**config.mk**
```make
export PLATFORM = ihp-sg13g2
export DESIGN_NAME = spifi_mem_arb
export DESIGN_NICKNAME = d
export VERILOG_FILES = /design/src/rtl/spifi_arb_pkg.sv /design/src/rtl/spifi_arb_hold.sv /design/src/rtl/spifi_mem_arb.sv
export SDC_FILE = /design/constraint.sdc
export NUM_CORES = 1
export LEC_CHECK = 0
export ABC_AREA = 0
export BUFFER_PORTS_ARGS = -buffer_cell sg13g2_buf_1
export CAP_MARGIN = 20
export CELL_PAD_IN_SITES_DETAIL_PLACEMENT = 2
export CELL_PAD_IN_SITES_GLOBAL_PLACEMENT = 2
export CORE_ASPECT_RATIO = 2
export CORE_MARGIN = 20
export CORE_UTILIZATION = 27
export DETAILED_ROUTE_END_ITERATION = 10
export PLACE_DENSITY_LB_ADDON = 0.1
export SLEW_MARGIN = 20
export SYNTH_ARGS = -nofsm -noshare
export SYNTH_HDL_FRONTEND = slang
export SYNTH_SLANG_ARGS = --single-unit
```
**constraint.sdc**
```tcl
create_clock -name i_hclk -period 2.2 [get_ports i_hclk]
set_input_delay 0.22 -clock i_hclk [delete_from_list [all_inputs] [get_ports i_hclk]]
set_output_delay 0.22 -clock i_hclk [all_outputs]
set_load 0.05 [all_outputs]
```
**src/rtl/spifi_arb_pkg.sv**
```systemverilog
// Shared types for the two-master AHB arbiter: htrans codes, master index,
// and the address/control bundle that the holding registers store.
package spifi_arb_pkg;

    typedef enum logic [1:0] {
        HTRANS_IDLE   = 2'b00,
        HTRANS_BUSY   = 2'b01,
        HTRANS_NONSEQ = 2'b10,
        HTRANS_SEQ    = 2'b11
    } htrans_e;

    typedef enum logic {
        MST_M0 = 1'b0,
        MST_M1 = 1'b1
    } mst_e;

    typedef struct packed {
        logic [31:0] haddr;
        logic        hwrite;
        logic [2:0]  hsize;
        logic [2:0]  hburst;
        logic [3:0]  hprot;
        logic [1:0]  htrans;
        logic        hmastlock;
    } ahb_ctrl_t;

    localparam int CTRL_W = $bits(ahb_ctrl_t);

    // The address-phase owner may not be switched away while it is inside a
    // burst or holding the bus lock.
    function automatic logic in_burst(input logic [1:0] htrans, input logic lock);
        return (htrans == HTRANS_SEQ) || (htrans == HTRANS_BUSY) || lock;
    endfunction

endpackage

```
**src/rtl/spifi_arb_hold.sv**
```systemverilog
// Per-master holding register: parks an address phase the slave has not yet
// taken, and raises pending until the arbiter presents and retires it.
module spifi_arb_hold
    import spifi_arb_pkg::*;
(
    input  logic              clk,
    input  logic              rst,
    input  logic              i_capture,
    input  logic              i_accept,
    input  logic [CTRL_W-1:0] i_ctrl,
    output logic              o_pending,
    output logic [CTRL_W-1:0] o_ctrl
);

    logic              pend_q, pend_d;
    logic [CTRL_W-1:0] ctrl_q, ctrl_d;

    always_comb begin
        pend_d = pend_q;
        ctrl_d = ctrl_q;
        if (i_accept) begin
            pend_d = 1'b0;
        end else if (i_capture) begin
            pend_d = 1'b1;
            ctrl_d = i_ctrl;
        end
    end

    always_ff @(posedge clk or posedge rst) begin
        if (rst) begin
            pend_q <= 1'b0;
            ctrl_q <= '0;
        end else begin
            pend_q <= pend_d;
            ctrl_q <= ctrl_d;
        end
    end

    assign o_pending = pend_q;
    assign o_ctrl    = ctrl_q;

endmodule

```
**src/rtl/spifi_mem_arb.sv**
```systemverilog
// Two-master to one-slave AHB-Lite arbiter in front of the SPIFI memory port;
// combinational grant so an uncontended master sees no added latency.
module spifi_mem_arb
    import spifi_arb_pkg::*;
#(
    parameter int RR_EN = 1
) (
    input  logic        i_hclk,
    input  logic        i_hreset,
    input  logic        i_hsel_m0,
    input  logic [31:0] i_haddr_m0,
    input  logic        i_hwrite_m0,
    input  logic [2:0]  i_hsize_m0,
    input  logic [2:0]  i_hburst_m0,
    input  logic [3:0]  i_hprot_m0,
    input  logic [1:0]  i_htrans_m0,
    input  logic        i_hmastlock_m0,
    input  logic        i_hready_m0,
    input  logic [31:0] i_hwdata_m0,
    output logic        o_hready_m0,
    output logic        o_hresp_m0,
    output logic [31:0] o_hrdata_m0,
    input  logic        i_hsel_m1,
    input  logic [31:0] i_haddr_m1,
    input  logic        i_hwrite_m1,
    input  logic [2:0]  i_hsize_m1,
    input  logic [2:0]  i_hburst_m1,
    input  logic [3:0]  i_hprot_m1,
    input  logic [1:0]  i_htrans_m1,
    input  logic        i_hmastlock_m1,
    input  logic        i_hready_m1,
    input  logic [31:0] i_hwdata_m1,
    output logic        o_hready_m1,
    output logic        o_hresp_m1,
    output logic [31:0] o_hrdata_m1,
    output logic        o_hsel_sl,
    output logic [31:0] o_haddr_sl,
    output logic        o_hwrite_sl,
    output logic [2:0]  o_hsize_sl,
    output logic [2:0]  o_hburst_sl,
    output logic [3:0]  o_hprot_sl,
    output logic [1:0]  o_htrans_sl,
    output logic        o_hmastlock_sl,
    output logic        o_hready_i_sl,
    output logic [31:0] o_hwdata_sl,
    input  logic        i_hready_o_sl,
    input  logic        i_hresp_sl,
    input  logic [31:0] i_hrdata_sl
);

    ahb_ctrl_t [1:0]             live, eff;
    logic      [1:0][CTRL_W-1:0] held;
    logic      [1:0]             hsel, hready_m, valid, pend, req;
    logic      [1:0]             capture, accept, gnt_oh, own_oh;
    mst_e                        gnt_q, gnt_d, last_q, last_d, dp_own_q, dp_own_d;
    logic                        dp_act_q, dp_act_d, arb_free, sl_act;
    ahb_ctrl_t                   ctrl_sl;

    assign hsel     = {i_hsel_m1, i_hsel_m0};
    assign hready_m = {i_hready_m1, i_hready_m0};

    always_comb begin
        live[0].haddr     = i_haddr_m0;
        live[0].hwrite    = i_hwrite_m0;
        live[0].hsize     = i_hsize_m0;
        live[0].hburst    = i_hburst_m0;
        live[0].hprot     = i_hprot_m0;
        live[0].htrans    = i_htrans_m0;
        live[0].hmastlock = i_hmastlock_m0;
        live[1].haddr     = i_haddr_m1;
        live[1].hwrite    = i_hwrite_m1;
        live[1].hsize     = i_hsize_m1;
        live[1].hburst    = i_hburst_m1;
        live[1].hprot     = i_hprot_m1;
        live[1].htrans    = i_htrans_m1;
        live[1].hmastlock = i_hmastlock_m1;
        for (int m = 0; m < 2; m++) begin
            eff[m]   = pend[m] ? ahb_ctrl_t'(held[m]) : live[m];
            valid[m] = hsel[m] & live[m].htrans[1] & hready_m[m];
        end
    end

    assign req = pend | valid;

    // A parked request always wins over the live bus of the same master,
    // because that master has already moved on to its data phase.
    assign arb_free = i_hready_o_sl
                    & ~((pend[gnt_q] | hsel[gnt_q])
                        & in_burst(eff[gnt_q].htrans, eff[gnt_q].hmastlock));

    always_comb begin
        gnt_d  = gnt_q;
        last_d = last_q;
        if (arb_free && (req != 2'b00)) begin
            if (req == 2'b11) begin
                gnt_d = ((RR_EN != 0) && (last_q == MST_M0)) ? MST_M1 : MST_M0;
            end else begin
                gnt_d = req[1] ? MST_M1 : MST_M0;
            end
            last_d = gnt_d;
        end
    end

    assign gnt_oh  = {gnt_d == MST_M1, gnt_d == MST_M0};
    // A granted master is parked too if the slave stalls, since its own
    // HREADY may already have let it advance.
    assign capture = valid & ~pend & ~(gnt_oh & {2{i_hready_o_sl}});
    assign accept  = pend & gnt_oh & {2{i_hready_o_sl}};

    for (genvar m = 0; m < 2; m++) begin : g_hold
        spifi_arb_hold u_hold (
            .clk       (i_hclk),
            .rst       (i_hreset),
            .i_capture (capture[m]),
            .i_accept  (accept[m]),
            .i_ctrl    (live[m]),
            .o_pending (pend[m]),
            .o_ctrl    (held[m])
        );
    end

    always_comb begin
        ctrl_sl = eff[gnt_d];
        sl_act  = ~i_hreset
                & (pend[gnt_d] | (hsel[gnt_d] & (ctrl_sl.htrans != HTRANS_IDLE)));
    end

    assign o_hsel_sl      = sl_act;
    assign o_htrans_sl    = sl_act ? ctrl_sl.htrans : HTRANS_IDLE;
    assign o_haddr_sl     = ctrl_sl.haddr;
    assign o_hwrite_sl    = ctrl_sl.hwrite;
    assign o_hsize_sl     = ctrl_sl.hsize;
    assign o_hburst_sl    = ctrl_sl.hburst;
    assign o_hprot_sl     = ctrl_sl.hprot;
    assign o_hmastlock_sl = ctrl_sl.hmastlock;
    assign o_hready_i_sl  = i_hready_o_sl;

    always_comb begin
        dp_own_d = dp_own_q;
        dp_act_d = dp_act_q;
        if (i_hready_o_sl) begin
            dp_own_d = gnt_d;
            dp_act_d = o_hsel_sl & o_htrans_sl[1];
        end
    end

    always_ff @(posedge i_hclk or posedge i_hreset) begin
        if (i_hreset) begin
            gnt_q    <= MST_M0;
            last_q   <= MST_M1;
            dp_own_q <= MST_M0;
            dp_act_q <= 1'b0;
        end else begin
            gnt_q    <= gnt_d;
            last_q   <= last_d;
            dp_own_q <= dp_own_d;
            dp_act_q <= dp_act_d;
        end
    end

    assign own_oh      = {dp_own_q == MST_M1, dp_own_q == MST_M0} & {2{dp_act_q}};
    assign o_hwdata_sl = (dp_own_q == MST_M1) ? i_hwdata_m1 : i_hwdata_m0;

    assign o_hready_m0 = own_oh[0] ? i_hready_o_sl : ~pend[0];
    assign o_hresp_m0  = own_oh[0] & i_hresp_sl;
    assign o_hrdata_m0 = i_hrdata_sl;
    assign o_hready_m1 = own_oh[1] ? i_hready_o_sl : ~pend[1];
    assign o_hresp_m1  = own_oh[1] & i_hresp_sl;
    assign o_hrdata_m1 = i_hrdata_sl;

endmodule

```
==> flow_metrics.tcl <==
set metrics [dict create \
    grt_util_all_layers 0.0782 \
    worst_pin_slew_ns 0.273 \
    ctsLongestPathBuffers 2 \
    drv_slew 0 \
    metal2_length_um 19000 \
    synthCells 631 \
    clk_pin_slew_ns 0.03 \
    drive_gt1_frac 0.0926 \
    core_area_um2 40600 \
    slew_headroom 0.891 \
    p_per_area_nw_per_um2 815 \
    clock_power_share 0.150 \
    grt_max_degree 17 \
    vias_per_cell 6.30 \
    crit_arrival_ns 1.78 \
    cp-end-kind "output pin" \
    required_ns 1.98 \
    placed_cell_area_um2 13200 \
    worstSkewPairLatency_ns 0.22 \
    antennaDiodeCount 0 \
    multi_input_area_um2 5110 \
    seq_area_um2 4800 \
    violations "fanout limit" \
    wl_per_cell_um 39.5 \
    antenna_found_initial 0 \
    synth_seq_cells 98 \
    dp.cells 855 \
    rows 75 \
    p_sw_frac 0.363 \
    postRouteAntennaNets 0 \
    layout_common_cells "buf_1, mux2_1, dfrbpq_1, a21oi_1, o21ai_1" \
    syn_area_um2 11100 \
    internal_power_mw 7.31 \
    pin_count 344 \
    crit_path_max_fanout 8 \
    synthesis.nets 827 \
    fin_crit_ns 2.00 \
    hold_path.class "in -> reg" \
    fin_cells 886 \
    final_cell_area_um2 14100 \
    final_common_cell "buf_1" \
    port_buffers 247 \
    ys_types 24 \
    start_util 0.274 \
    h-tree-depth 4 \
    area_growth_pct 26.6 \
    filler_cell_count 2796 \
    dieWidth_um 184 \
    avgSynthCellArea_um2 17.6 \
    skew_ns 0.00870 \
    dieArea_um2 60000 \
    dp_slack_ns 0.219 \
    max_cap_violations 0 \
    routed_wl_um 35000 \
    route.detailed.drc 0 \
    status "complete, but fails checks" \
    ys_warn_count 1 \
    finalHoldViolCount 0 \
    fin_crit_sh 0.909 \
    p_leak_nw 1730 \
    rsz0062_at_grt "false" \
    postCtsSetupBuffers 0 \
    drt_iter0_markers 291 \
    layout.nets 1070 \
    num_vias 5582 \
    drv_fanout 1 \
    grt_pass1_wl_um 50800 \
    setup_viol 0 \
    power.net_switching_mw 4.16 \
    die_h_um 327 \
    max_freq_ghz 0.500 \
    cts_resized 0 \
    path_class "reg -> out" \
    irDropWorstVdd_mv 7.67 \
    numCtsBuffers 17 \
    drt_first_pass_iters 4 \
    fin_ws_ns 0.199 \
    cts_hold_buf 0 \
    cts_sinks 98 \
    gr-total-overflow 0 \
    fin_setup_tns_ns 0 \
    wl_metal3_um 15500 \
    crit_path_start_kind "flop" \
    dp_hpwl_um 30000 \
    nWellTaps 0 \
    combPwrFrac 0.509 \
    cts_tree "built" \
    yosysSeqAreaShare 0.432 \
    p_seq_frac 0.341 \
    grt_pass1_vias 6165 \
    clockRootBuffer "buf_16" \
    dr_wl_metal4_um 519 \
    finalPower_mw 11.5 \
    gp_congestion 0.626 \
]
==> critical path, stage by stage, from the launching register on <==
cell	delay, ns
dfrbpq_1	0.25
nor2b_1	0.07
a221oi_1	0.17
a21o_1	0.19
buf_1	0.23
buf_1	0.25
a221oi_1	0.13
a21oi_1	0.15
buf_8	0.13
==> power groups by stage <==
stage	combinational, mW	sequential [mW]	clock, mW
global placement	5.80	3.89	0
global route	6.21	3.98	1.83
floorplan	3.63	3.80	0
detailed placement	5.89	3.93	0
CTS	5.92	3.92	1.76
finish	5.85	3.91	1.72
==> Yosys cell counts <==
cell | instances | area [um^2]
mux2_1 | 127 | 2300
dfrbpq_1 | 98 | 4800
buf_1 | 97 | 704
a21oi_1 | 54 | 490
o21ai_1 | 51 | 463
nor2b_1 | 47 | 426
nand2b_1 | 46 | 417
a221oi_1 | 44 | 639
buf_8 | 8 | 189
nand2_1 | 7 | 50.8
nor2_1 | 7 | 50.8
buf_2 | 6 | 54.4
a21o_1 | 5 | 63.5
nand3_1 | 5 | 45.4
or2_1 | 5 | 45.4
and2_1 | 4 | 36.3
buf_16 | 4 | 181
buf_4 | 3 | 43.5
inv_1 | 3 | 16.3
inv_2 | 3 | 21.8
nand4_1 | 3 | 32.7
and3_1 | 2 | 25.4
a21oi_2 | 1 | 14.5
a22oi_1 | 1 | 10.8
==> per-layer routing <==
metal	vias up	GRT usage	share of wire
Metal4	0	0.00111	0.015
Metal3	98	0.118	0.44
Metal5	-	0	0
Metal1	2769	-	-
Metal2	2715	0.203	0.54
==> sequential cells by signal (all words and copies together) (netlist names) <==
register	cells
gnt_q	1
dp_own_q	1
g_hold.u_hold.o_ctrl	92
last_q	1
g_hold.u_hold.o_pending	2
dp_act_q	1
==> cell families after synthesis <==
kind of cell / count (synthesis) / synth area share
DFF: 98 / 0.432
AOI/OAI and AO/OA: 156 / 0.151
and+or+nand+nor: 126 / 0.102
muxes: 127 / 0.207
buffers and inverters: 124 / 0.109
==> layout make-up <==
type                            count  share of cell area
Timing Repair Buffer              342               0.233
Clock inverter                     14             0.00541
Multi-Input combinational cell    409               0.363
Sequential cell                    98               0.341
Inverter                            6             0.00270
Clock buffer                       17              0.0547
==> path summary, 6_finish.rpt <==
| kind | start | endpoint | slack (ns) | cells past startpoint |
|---|---|---|---|---|
| worst min-delay path | i_hprot_m1[1] | g_hold[1].u_hold.o_ctrl[4] | 0.20 | 2 |
| worst max-delay path | g_hold[1].u_hold.o_pending | o_haddr_sl[20] | 0.20 | 8 |
| max in group asynchronous | i_hreset | g_hold[1].u_hold.o_ctrl[27] | 1.26 | 4 |
| worst max register to register | g_hold[1].u_hold.o_pending | g_hold[0].u_hold.o_ctrl[33] | 0.43 | 8 |
| min in group asynchronous | i_hreset | g_hold[0].u_hold.o_ctrl[45] | 0.42 | 2 |
| worst min register to register | g_hold[0].u_hold.o_ctrl[2] | g_hold[0].u_hold.o_ctrl[2] | 0.28 | 1 |
==> per-stage QoR <==
stage	utilization	hold WS [ns]
2_1_floorplan	-	0.263
3_5_place_dp	0.327	0.278
5_1_grt	0.347	0.156
3_3_place_gp	0.327	0.274
6_report	0.347	0.199
4_1_cts	0.347	0.160
No activity file was read; power rests on OpenSTA's default activity.
